===== src/rtl/riscv_pkg.sv =====
// Shared RV64 fetch-side definitions: datapath widths, fetch FSM states, NOP encoding.
package riscv_pkg;

  localparam int unsigned XLEN   = 64;
  localparam int unsigned INST_W = 32;

  localparam logic [INST_W-1:0] NOP = 32'h0000_0013;

  typedef enum logic [1:0] {
    IDLE,
    REQ,
    WAIT,
    HOLD
  } fetch_state_e;

  function automatic logic [XLEN-1:0] align_word(input logic [XLEN-1:0] addr);
    return {addr[XLEN-1:2], 2'b00};
  endfunction

endpackage


===== src/rtl/inst_fetch_unit.sv =====
// Single-outstanding instruction fetch unit: PC register, fetch FSM and a
// decoder-facing output register, with redirect and misaligned-target flagging.
module inst_fetch_unit
  import riscv_pkg::*;
#(
  parameter logic [XLEN-1:0] RESET_PC = 64'h0
) (
  input  logic              clk,
  input  logic              rst_n,
  input  logic              en,
  output logic              imem_req,
  output logic [XLEN-1:0]   imem_addr,
  input  logic              imem_ready,
  input  logic              imem_rvalid,
  input  logic [INST_W-1:0] imem_rdata,
  output logic              inst_valid,
  input  logic              inst_ready,
  output logic [INST_W-1:0] inst_out,
  output logic [XLEN-1:0]   inst_pc,
  input  logic              redirect_valid,
  input  logic [XLEN-1:0]   redirect_pc,
  output logic              misalign_err
);

  fetch_state_e      state_q, state_d;
  fetch_state_e      resume;
  logic [XLEN-1:0]   pc_q, pc_d;
  logic [XLEN-1:0]   inst_pc_q, inst_pc_d;
  logic [INST_W-1:0] inst_q, inst_d;
  logic              drop_q, drop_d;
  logic              valid_q, valid_d;
  logic              mis_q, mis_d;

  always_ff @(posedge clk or negedge rst_n) begin
    if (!rst_n) begin
      state_q   <= IDLE;
      pc_q      <= RESET_PC;
      drop_q    <= 1'b0;
      valid_q   <= 1'b0;
      inst_q    <= '0;
      inst_pc_q <= '0;
      mis_q     <= 1'b0;
    end else begin
      state_q   <= state_d;
      pc_q      <= pc_d;
      drop_q    <= drop_d;
      valid_q   <= valid_d;
      inst_q    <= inst_d;
      inst_pc_q <= inst_pc_d;
      mis_q     <= mis_d;
    end
  end

  always_comb begin
    state_d   = state_q;
    pc_d      = pc_q;
    drop_d    = drop_q;
    valid_d   = valid_q;
    inst_d    = inst_q;
    inst_pc_d = inst_pc_q;
    mis_d     = 1'b0;
    resume    = en ? REQ : IDLE;

    if (redirect_valid) begin
      pc_d    = align_word(redirect_pc);
      valid_d = 1'b0;
      mis_d   = |redirect_pc[1:0];
      drop_d  = 1'b0;
      state_d = resume;
      // A request still in flight must be drained before the new PC is fetched;
      // a response arriving in the redirect cycle itself is simply discarded.
      if ((state_q == WAIT && !imem_rvalid) || (state_q == REQ && imem_ready)) begin
        drop_d  = 1'b1;
        state_d = WAIT;
      end
    end else begin
      case (state_q)
        IDLE: if (en) state_d = REQ;
        REQ:  if (imem_ready) state_d = WAIT;
        WAIT: begin
          if (imem_rvalid) begin
            if (drop_q) begin
              drop_d  = 1'b0;
              state_d = resume;
            end else begin
              inst_d    = imem_rdata;
              inst_pc_d = pc_q;
              valid_d   = 1'b1;
              pc_d      = pc_q + XLEN'(4);
              state_d   = HOLD;
            end
          end
        end
        HOLD: begin
          if (inst_ready) begin
            valid_d = 1'b0;
            state_d = resume;
          end
        end
        default: state_d = IDLE;
      endcase
    end
  end

  assign imem_req     = (state_q == REQ);
  assign imem_addr    = pc_q;
  assign inst_valid   = valid_q;
  assign inst_out     = inst_q;
  assign inst_pc      = inst_pc_q;
  assign misalign_err = mis_q;

endmodule


===== config.mk =====
export PLATFORM = asap7
export DESIGN_NAME = inst_fetch_unit
export DESIGN_NICKNAME = d
export VERILOG_FILES = /design/src/rtl/riscv_pkg.sv /design/src/rtl/inst_fetch_unit.sv
export SDC_FILE = /design/constraint.sdc
export NUM_CORES = 1
export LEC_CHECK = 0
export ABC_CLOCK_PERIOD_IN_PS = 235
export BUFFER_PORTS_ARGS = -buffer_cell BUFx4_ASAP7_75t_R
export CAP_MARGIN = 20
export CORE_MARGIN = 1
export CORE_UTILIZATION = 50
export CORNER = BC
export DETAILED_ROUTE_END_ITERATION = 10
export PLACE_DENSITY = 0.88
export SLEW_MARGIN = 20
export SYNTH_ARGS = -nofsm -noshare
export SYNTH_HDL_FRONTEND = slang
export SYNTH_SLANG_ARGS = --single-unit

===== constraint.sdc =====
# times in ps, capacitances in fF
create_clock -name clk -period 235 [get_ports clk]
set_input_delay 35.25 -clock clk [delete_from_list [all_inputs] [get_ports clk]]
set_output_delay 35.25 -clock clk [all_outputs]
set_load 0.5 [all_outputs]

Word level (Yosys, flattened, before mapping)
Index checks and enable logic that the tools add are counted.
Storage, ports and cells
  register bits: 165
  word-level logic and storage cells: 56
  input bits: 103
Operators by class
  add/sub/neg operators: 1
  eq/ne operators: 9
  mux-type cells: 23
  reduce and logical (&&, ||, !) cells: 14
  bitwise gates (word level): 2
Operators by type and width (count)
  $mux 64: 4
  $add 64x3->64 const B: 1
  $mux 2: 7
  $ne 3x3->1 const B: 4
  $reduce_and 4->1: 3
  $mux 1: 10
  $pmux 2 s4: 1
  $eq 2x2->1 const B: 2
  $reduce_bool 2->1: 2
  $ne 3x1->1 const B: 1
  $reduce_and 3->1: 1
  $reduce_bool 3->1: 1
  $eq 2x1->1 const B: 1
  $logic_and 1x1->1: 2
  $logic_not 2->1: 1
  $ne 2x2->1 const B: 1
  $not 1->1: 2
  $pmux 1 s2: 1
  $reduce_and 2->1: 1
  $reduce_or 2->1: 1
  $logic_not 1->1: 1
  $logic_or 1x1->1: 1

Logic depth before layout (Yosys ltp)
Gate-level depths: netlist (run 1).
  depth after elaboration: 5
  mapped depth: 8
  depth with buffers taken out: 5

Worst setup path after synthesis (run 1)
Ideal clock, no wire load.
  kind: register -> register
  start point: register pc_q[6] (netlist: imem_addr[6])
  end point: register pc_q[61] (netlist: imem_addr[61])
  required time: 230.1 ps
  library setup time: 4.9 ps
  clock period less this slack: 237.7 ps
  data arrival time: 232.8 ps
  slack: -2.7 ps
  path buffers: 1
  stages on the path, launching flop included: 7
  cell sequence: DFFASRHQNx1 -> OR5x1 -> BUFx3 -> OR4x2 -> OR4x1 -> OR5x1 -> AO31x2
On the way
  longest elaborated chain between the ends: 5
Ends and longest elaborated chain
  from (decl): RTL line inst_fetch_unit.sv:27  | logic [XLEN-1:0] pc_q, pc_d;
  from (signal assigned): RTL line inst_fetch_unit.sv:45  | pc_q <= pc_d;
  $add 64x3->64: RTL line inst_fetch_unit.sv:89  | pc_d = pc_q + XLEN'(4);
  $mux 64: RTL line inst_fetch_unit.sv:82  | if (drop_q) begin
  $mux 64: RTL line inst_fetch_unit.sv:81  | if (imem_rvalid) begin
  $mux 64: RTL line inst_fetch_unit.sv:77  | case (state_q)
  $mux 64: RTL line inst_fetch_unit.sv:64  | if (redirect_valid) begin
No other way between the ends. The select of a mux whose other input is x is not followed.
A chain may end at the register's enable or synchronous reset.

Worst setup path in the final report (run 1)
  start point: register pc_q[2] (netlist: imem_addr[2])
  end point: register pc_q[61] (netlist: imem_addr[61])
The elaborated chain is that of the path after synthesis.

==> reports/metrics.yaml, run 1 <==
gp_congestion: 0.603
insertion_delay_ps: 63
cp_slowest_cell: "OR5x2"
status: "finished, final reports clean"
p_int_mw: 3.18
startpoint_type: "register"
synth_fa_ha_area_frac: 0
final_common_cell: "BUFx4"
overflow: 0
p_sw_frac: 0.301
worstPathArrival_ps: 290
skew_ps: 4.89
drc: 0
fin_nets: 1625
io_buffers: 261
p_leak_nw: 97.5
critPathRequiredTime_ps: 292
max_cap_viol_count: 0
cp_max_fo: 7
coreArea_um2: 266
ant_nets: 0
drt-total-wl_um: 3840
clkPwrFrac: 0.212
syn_inst: 996
fin_hold_ws_ps: 1.63
htreeDepth: 4
grt_max_degree: 64
cts-buffers-inserted: 17
grt_pass1_vias: 10596
synth-xor-area-share: 0.0106
avgRoutedWirePerCell_um: 2.32
setup_slack_ps: 1.81
syn_area_um2: 136
peakVddDrop_v: 0.0117
dieArea_um2: 341
synthSimpleGateAreaFrac: 0.219
syn_area_per_cell_um2: 0.136
cts.reportedPaths.clkPinSlew_ps: 13
root_buffer: "BUFx4"
dr.pass1.iters: 4
seqPwrFrac: 0.360
dp_cells: 1551
drive_above_1_share: 0.433
layout_common_cells: "262 x BUFx4, 177 x INVx1, 161 x DFFASRHQNx1, 161 x TIEHIx1, 82 x BUFx3"
switching_power_mw: 1.37
finalHoldViolCount: 0
synth_comb_area_leader: "simple AND/OR/NAND/NOR gates"
yosysWarnings: 1
powerDensity_nw_per_um2: 24400
worstMarginPinSlew_ps: 122
slew_violations: 0
synth-compound-area-share: 0.218
grt_pass1_wl_um: 5780
drtIter0Drc: 412
tns_ps: 0
clock_sinks: 161
cts_tree: "done"
hpwl_um: 2920
grtUsageTotal: 0.132
hp-class: "in2reg"
p_total_mw: 4.55
layout.cells.non_filler: 1655
path_cells: "OR5x2 -> OR4x2 -> OR4x1 -> OR5x1 -> AO31x2"
max_stage_delay_ps: 51
fillers: 1194
critPathCaptureType: "register"
yosysUniqueCellTypes: 37
rows: 60
seq_area_frac_synth: 0.450
clockBufferDepth: 2
fmax_mhz: 4290
vias: 11892
synthToLayoutAreaGrowth_pct: 37.6
setup_violations: 0
ios: 266
die_w_um: 18.5
yosys_register_bits: 161
vias_per_cell: 7.19
crit_type: "reg2reg"
rsz0062_at_grt: "no"
chipHeight_um: 18.5
p_comb_frac: 0.429
fin_crit_ps: 233
pre_cts_ws_ps: 0.804
max-slew-margin-rel: 0.620
initial_core_util: 0.510
antenna_cells: 0
period_share: 0.992
synth_stat cells:
cell	number	area share
OA21x2	77	0.058
OAI21x1	21	0.018
OR4x2	4	0.0034
AOI22x1	1	0.0011
AO32x1	5	0.0043
AND3x1	7	0.0045
BUFx2	70	0.038
AND2x2	60	0.039
AO31x2	11	0.019
DFFASRHQNx1	161	0.45
AOI221x1	1	0.0015
AND4x1	2	0.0015
OA31x2	6	0.0097
OR4x1	57	0.043
AO221x1	2	0.0022
NOR2x1	20	0.013
TIEHIx1	1	0.00032
TIELOx1	1	0.00032
AOI211x1	6	0.0077
OR5x1	15	0.013
OAI22x1	6	0.0065
XNOR2x2	9	0.011
AND5x1	2	0.0017
NOR3x1	9	0.011
OR2x2	17	0.011
AO211x2	1	0.0017
OR3x1	50	0.032
BUFx3	4	0.0026
OR3x2	1	0.00075
AOI21x1	10	0.0086
NAND2x1	71	0.046
AO22x1	15	0.015
INVx1	177	0.057
OA211x2	18	0.015
AO21x1	71	0.046
AO222x2	3	0.0039
BUFx6f	4	0.0043
power groups by stage:
| stage | clock (mW) | combinational, mW | sequential, mW |
|---|---|---|---|
| after floorplan | 0 | 1.02 | 1.64 |
| after global placement | 0 | 1.89 | 1.65 |
| after detailed placement | 0 | 1.91 | 1.66 |
| after CTS | 0.964 | 1.94 | 1.64 |
| after global routing | 0.992 | 2.03 | 1.65 |
| final | 0.964 | 1.95 | 1.64 |
worst paths after layout:
kind,startpoint,endpoint,slack [ps],cells after the start
worst max-delay path,imem_addr[2],imem_addr[61],2,5
worst min-delay path,redirect_pc[46],imem_addr[46],2,3
worst max register to register,imem_addr[2],imem_addr[61],2,5
worst min register to register,inst_pc[47],inst_pc[47],39,1
max in group asynchronous,rst_n,inst_pc[33],184,3
min in group asynchronous,rst_n,imem_addr[28],4,3
per-stage QoR:
step                       util  area, um^2
after global routing      0.701         187
after floorplan               -         143
after CTS                 0.693         184
after detailed placement  0.660         176
after global placement    0.660         176
final                     0.701         187
flip-flops by register name, indices dropped and copies added (netlist names):
signal,count
misalign_err,1
state_q,2
inst_valid,1
inst_pc,62
inst_out,32
drop_q,1
imem_addr,62
what timing repair did:
item / CTS / global route
pin swaps: 0 / 1
gates resized for setup: 1 / 2
hold buffers: 44 / 24
hold endpoints to repair: 71 / 24
setup buffers: 0 / 4
setup endpoints to repair: 3 / 4
worst max-delay path: cells and delay by family (launching register included):
family             cells  cell delay, ps
and+or+nand+nor        4             163
AOI/OAI and AO/OA      1              16
DFF                    1              46
routing by layer:
| layer | wire, um | global-route usage | share of wire | vias up |
|---|---|---|---|---|
| M7 | 4 | 0.00149 | 0.0010 | - |
| M6 | 0 | 0 | 0 | 2 |
| M5 | 139 | 0.0355 | 0.036 | 2 |
| M4 | 655 | 0.0504 | 0.17 | 159 |
| M3 | 1890 | 0.268 | 0.49 | 1246 |
| M2 | 1150 | 0.295 | 0.30 | 6267 |
| M1 | - | - | - | 4216 |
cell families (layout without fill, tap and decap cells):
kind of cell              Yosys count  in the layout
AOI/OAI and AO/OA                 254            254
xor gates and xnor gates            9              9
buffers and inverters             255            631
DFF                               161            161
other                               2            165
and+or+nand+nor                   315            315
area by class of cell:
class | instances | area (um^2) | area share
clock buffer | 23 | 4.37 | 0.0235
clock inverter | 9 | 1.25 | 0.00672
inverter | 177 | 7.74 | 0.0415
multi-input combinational | 578 | 60.7 | 0.326
sequential | 161 | 61.0 | 0.327
tap | 120 | 3.50 | 0.0188
tie | 165 | 7.22 | 0.0387
timing repair buffer | 422 | 40.7 | 0.218
Power figures use the tool's default switching activity.
==> run 2, diff against run 1 <==
==> constraint.sdc (replaced) <==
# times in ps, capacitances in fF
create_clock -name clk -period 235 [get_ports clk]
set_input_delay 47 -clock clk [delete_from_list [all_inputs] [get_ports clk]]
set_output_delay 47 -clock clk [all_outputs]
set_load 0.5 [all_outputs]
==> reports/metrics.yaml, run 2 (synthesis results as in run 1) <==
root_buffer: "BUFx4"
avgRoutedWirePerCell_um: 2.30
cp_max_fo: 7
chipHeight_um: 18.5
vias: 11411
fin_nets: 1570
grt_pass1_wl_um: 5590
vias_per_cell: 7.13
setup_slack_ps: 2.80
finalHoldViolCount: 0
gp_congestion: 0.610
peakVddDrop_v: 0.0125
rows: 60
coreArea_um2: 266
drive_above_1_share: 0.412
initial_core_util: 0.510
cts-buffers-inserted: 17
crit_buf_inv: 0
p_leak_nw: 95.3
setup_violations: 0
die_w_um: 18.5
p_comb_frac: 0.430
insertion_delay_ps: 63
antenna_cells: 0
crit_family: "simple AND/OR/NAND/NOR gates"
switching_power_mw: 1.35
grt_max_degree: 88
path_cells: "OR5x2 -> OR4x2 -> OR4x1 -> OR5x1 -> AO31x2"
grt_pass1_vias: 10335
clock_sinks: 161
synthToLayoutAreaGrowth_pct: 34.3
ant_nets: 0
skew_ps: 4.62
clkPwrFrac: 0.205
wl_m2_um: 1150
rsz0062_at_grt: "no"
cts_tree: "done"
overflow: 0
startpoint_type: "register"
slew_violations: 0
cp_slowest_cell: "OR5x2"
pre_cts_ws_ps: 2.14
final_common_cell: "BUFx4"
dr.pass1.iters: 4
worstMarginPinSlew_ps: 139
clockBufferDepth: 2
max_cap_viol_count: 0
wl_m4_um: 624
htreeDepth: 4
io_buffers: 261
dieArea_um2: 341
hp-class: "in2reg"
drtIter0Drc: 340
dp_cells: 1555
critPathCaptureType: "register"
layout.cells.non_filler: 1600
critPathRequiredTime_ps: 292
cts.reportedPaths.clkPinSlew_ps: 13
fmax_mhz: 4310
tns_ps: 0
seqPwrFrac: 0.365
wl_m3_um: 1780
powerDensity_nw_per_um2: 24700
crit_type: "reg2reg"
ios: 266
period_share: 0.988
fin_crit_ps: 232
grtUsageTotal: 0.128
worstPathArrival_ps: 289
max-slew-margin-rel: 0.565
drt-total-wl_um: 3680
p_int_mw: 3.14
max_stage_delay_ps: 51
p_sw_frac: 0.300
drc: 0
status: "finished, final reports clean"
layout_common_cells: "262 x BUFx4, 176 x INVx1, 161 x DFFASRHQNx1, 161 x TIEHIx1, 81 x BUFx3"
hpwl_um: 2890
## run 2: power by group through the flow
stage	combinational [mW]	sequential, mW	clock (mW)
global route	2.02	1.65	0.958
CTS	1.93	1.64	0.929
detailed placement	1.92	1.66	0
floorplan	1.02	1.64	0
finish	1.93	1.64	0.923
global placement	1.90	1.65	0
## run 2: layer usage
metal / part of all wire / global-route usage
M2: 0.31 / 0.298
M3: 0.48 / 0.254
M5: 0.033 / 0.0325
M4: 0.17 / 0.0457
M6: 0 / 0
M7: 0 / 0
## run 2: layout make-up
class | count | area, um^2
clock buffers | 22 | 4.05
clock inverters | 10 | 0.904
fillers | 1283 | 83.8
inverters | 177 | 7.76
multi-input cells | 578 | 60.7
flip-flops and latches | 161 | 61.0
well taps | 120 | 3.50
tie cells | 165 | 7.22
repair buffers | 367 | 36.9
## run 2: per-stage QoR
stage / power, mW / util / instance area, um^2 / hold WS, ps
floorplan: 2.66 / - / 143 / 30.1
global placement: 3.56 / 0.662 / 176 / 39.3
detailed placement: 3.58 / 0.662 / 176 / 39.6
CTS: 4.50 / 0.681 / 181 / 0.308
global route: 4.63 / 0.685 / 182 / 0.123
finish: 4.49 / 0.685 / 182 / 2.19
## run 2: what timing repair did
item	in CTS	in global routing
resized for setup	1	2
hold endpoints to repair	12	8
setup endpoints to repair	2	15
pin swaps	0	2
hold buffers	1	9
setup buffers	0	3
## run 2: worst paths after layout
| kind | cells after the start | to | startpoint | slack, ps |
|---|---|---|---|---|
| setup / recovery | 5 | imem_addr[61] | imem_addr[2] | 3 |
| hold / removal | 2 | imem_addr[6] | redirect_pc[6] | 2 |
| setup reg to reg | 5 | imem_addr[61] | imem_addr[2] | 3 |
| hold reg to reg | 1 | inst_pc[38] | inst_pc[38] | 40 |
| max in group asynchronous | 4 | imem_addr[24] | rst_n | 132 |
| min in group asynchronous | 3 | inst_out[30] | rst_n | 15 |
## run 2: worst register-to-register path: stages (launching register included)
cell and delay (ps):
DFFASRHQNx1 46, OR5x2 51, OR4x2 41, OR4x1 37
OR5x1 35, AO31x2 16
==> run 3, diff against run 2 <==
==> constraint.sdc (replaced) <==
# times in ps, capacitances in fF
create_clock -name clk -period 235 [get_ports clk]
set_input_delay 11.75 -clock clk [delete_from_list [all_inputs] [get_ports clk]]
set_output_delay 11.75 -clock clk [all_outputs]
set_load 0.5 [all_outputs]
==> reports/metrics.yaml, run 3 (synthesis results as in run 1) <==
antenna_cells: 0
cts.reportedPaths.clkPinSlew_ps: 14
fin_nets: 1811
coreArea_um2: 266
max_cap_viol_count: 0
status: "finished, final reports clean"
hp-class: "in2reg"
die_w_um: 18.5
gp_congestion: 0.617
grtUsageTotal: 0.152
worstMarginPinSlew_ps: 195
insertion_delay_ps: 64
drt-total-wl_um: 4360
vias: 13006
p_leak_nw: 105
powerDensity_nw_per_um2: 23200
critPathCaptureType: "register"
crit_type: "reg2reg"
fillers: 1079
p_int_mw: 3.19
drive_above_1_share: 0.493
startpoint_type: "register"
htreeDepth: 4
seqPwrFrac: 0.357
dieArea_um2: 341
grt_pass1_vias: 12176
layout_common_cells: "262 x BUFx4, 256 x BUFx2, 177 x INVx1"
rows: 60
clock_sinks: 161
p_total_mw: 4.62
synthToLayoutAreaGrowth_pct: 47.0
cp_slowest_cell: "DFFASRHQNx1"
initial_core_util: 0.510
avgRoutedWirePerCell_um: 2.37
clockBufferDepth: 2
switching_power_mw: 1.43
grt_max_degree: 64
skew_ps: 4.54
slew_violations: 0
max-slew-margin-rel: 0.390
ios: 266
period_share: 0.990
root_buffer: "BUFx4"
setup_violations: 0
worstPathArrival_ps: 281
fin_crit_ps: 233
chipHeight_um: 18.5
cp_max_fo: 8
finalHoldViolCount: 0
area.sequential_um2: 61.0
fmax_mhz: 4300
utilization: 0.749
multi_input_area_um2: 60.7
peakVddDrop_v: 0.0116
rsz0062_at_grt: "yes"
cts-buffers-inserted: 17
vias_per_cell: 7.07
p_sw_frac: 0.310
final_common_cell: "BUFx4"
critPathRequiredTime_ps: 284
dr.pass1.iters: 4
p_comb_frac: 0.445
ant_nets: 0
clkPwrFrac: 0.198
tns_ps: 0
io_buffers: 261
cts_tree: "done"
grt_pass1_wl_um: 6580
drc: 0
drtIter0Drc: 409
path_cells: "OR4x1 -> OR5x1 -> NOR3x1 -> AO21x1 -> AO222x2 -> BUFx2"
hpwl_um: 2950
max_stage_delay_ps: 51
overflow: 0
==> run 3: power by group through the flow <==
| stage | combinational [mW] | clock [mW] | sequential (mW) |
|---|---|---|---|
| after CTS | 2.02 | 0.910 | 1.64 |
| final | 2.06 | 0.915 | 1.65 |
| after floorplan | 1.02 | 0 | 1.64 |
| after global placement | 1.89 | 0 | 1.65 |
| after global routing | 2.14 | 0.942 | 1.66 |
| after detailed placement | 1.91 | 0 | 1.66 |
==> run 3: worst paths after layout <==
| path | start | to | slack, ps | cells after the start |
|---|---|---|---|---|
| hold / removal | redirect_pc[8] | imem_addr[8] | 2 | 5 |
| setup / recovery | imem_addr[16] | imem_addr[42] | 2 | 6 |
| setup reg to reg | imem_addr[16] | imem_addr[42] | 2 | 6 |
| max in group asynchronous | rst_n | inst_pc[10] | 153 | 5 |
| min in group asynchronous | rst_n | imem_addr[61] | 7 | 5 |
| hold reg to reg | inst_pc[47] | inst_pc[47] | 40 | 1 |
==> run 3: worst max-delay path: cells and delay by family, from the launching register on <==
family | cells | cell delay (ps)
simple gates | 3 | 111
flops | 1 | 51
compound gates | 2 | 39
buf+inv | 1 | 13
==> run 3: repair_timing <==
action,in CTS,in global routing
hold buffers,244,12
setup buffers,0,4
gates resized for setup,0,1
hold endpoints to repair,147,12
setup endpoints to repair,0,8
==> run 3: cell type report <==
cell class                      instances  area share
Clock buffer                           20      0.0193
Clock inverter                         11     0.00593
Inverter                              177      0.0389
Multi-Input combinational cell        578       0.305
Sequential cell                       161       0.306
Tap cell                              120      0.0176
Tie cell                              165      0.0362
Timing Repair Buffer                  608       0.271
==> run 3: metrics by stage <==
stage               std cells  hold slack [ps]  setup WS, ps  instance area, um^2
floorplan                1159            -5.15          1.47                  143
global placement         1550             28.6          12.4                  175
detailed placement       1550             28.8          9.69                  175
CTS                      1825           0.0612          4.22                  198
global route             1840            0.468         -1.14                  199
finish                   1840             2.07          2.29                  199
==> run 3: layer usage <==
metal	up-vias	routed length (um)	part of all wire	GRT usage
M1	4587	-	-	-
M2	6874	1260	0.29	0.321
M3	1359	2240	0.51	0.328
M4	186	700	0.16	0.0518
M5	0	166	0.038	0.0399
M6	0	0	0	0
M7	-	0	0	0
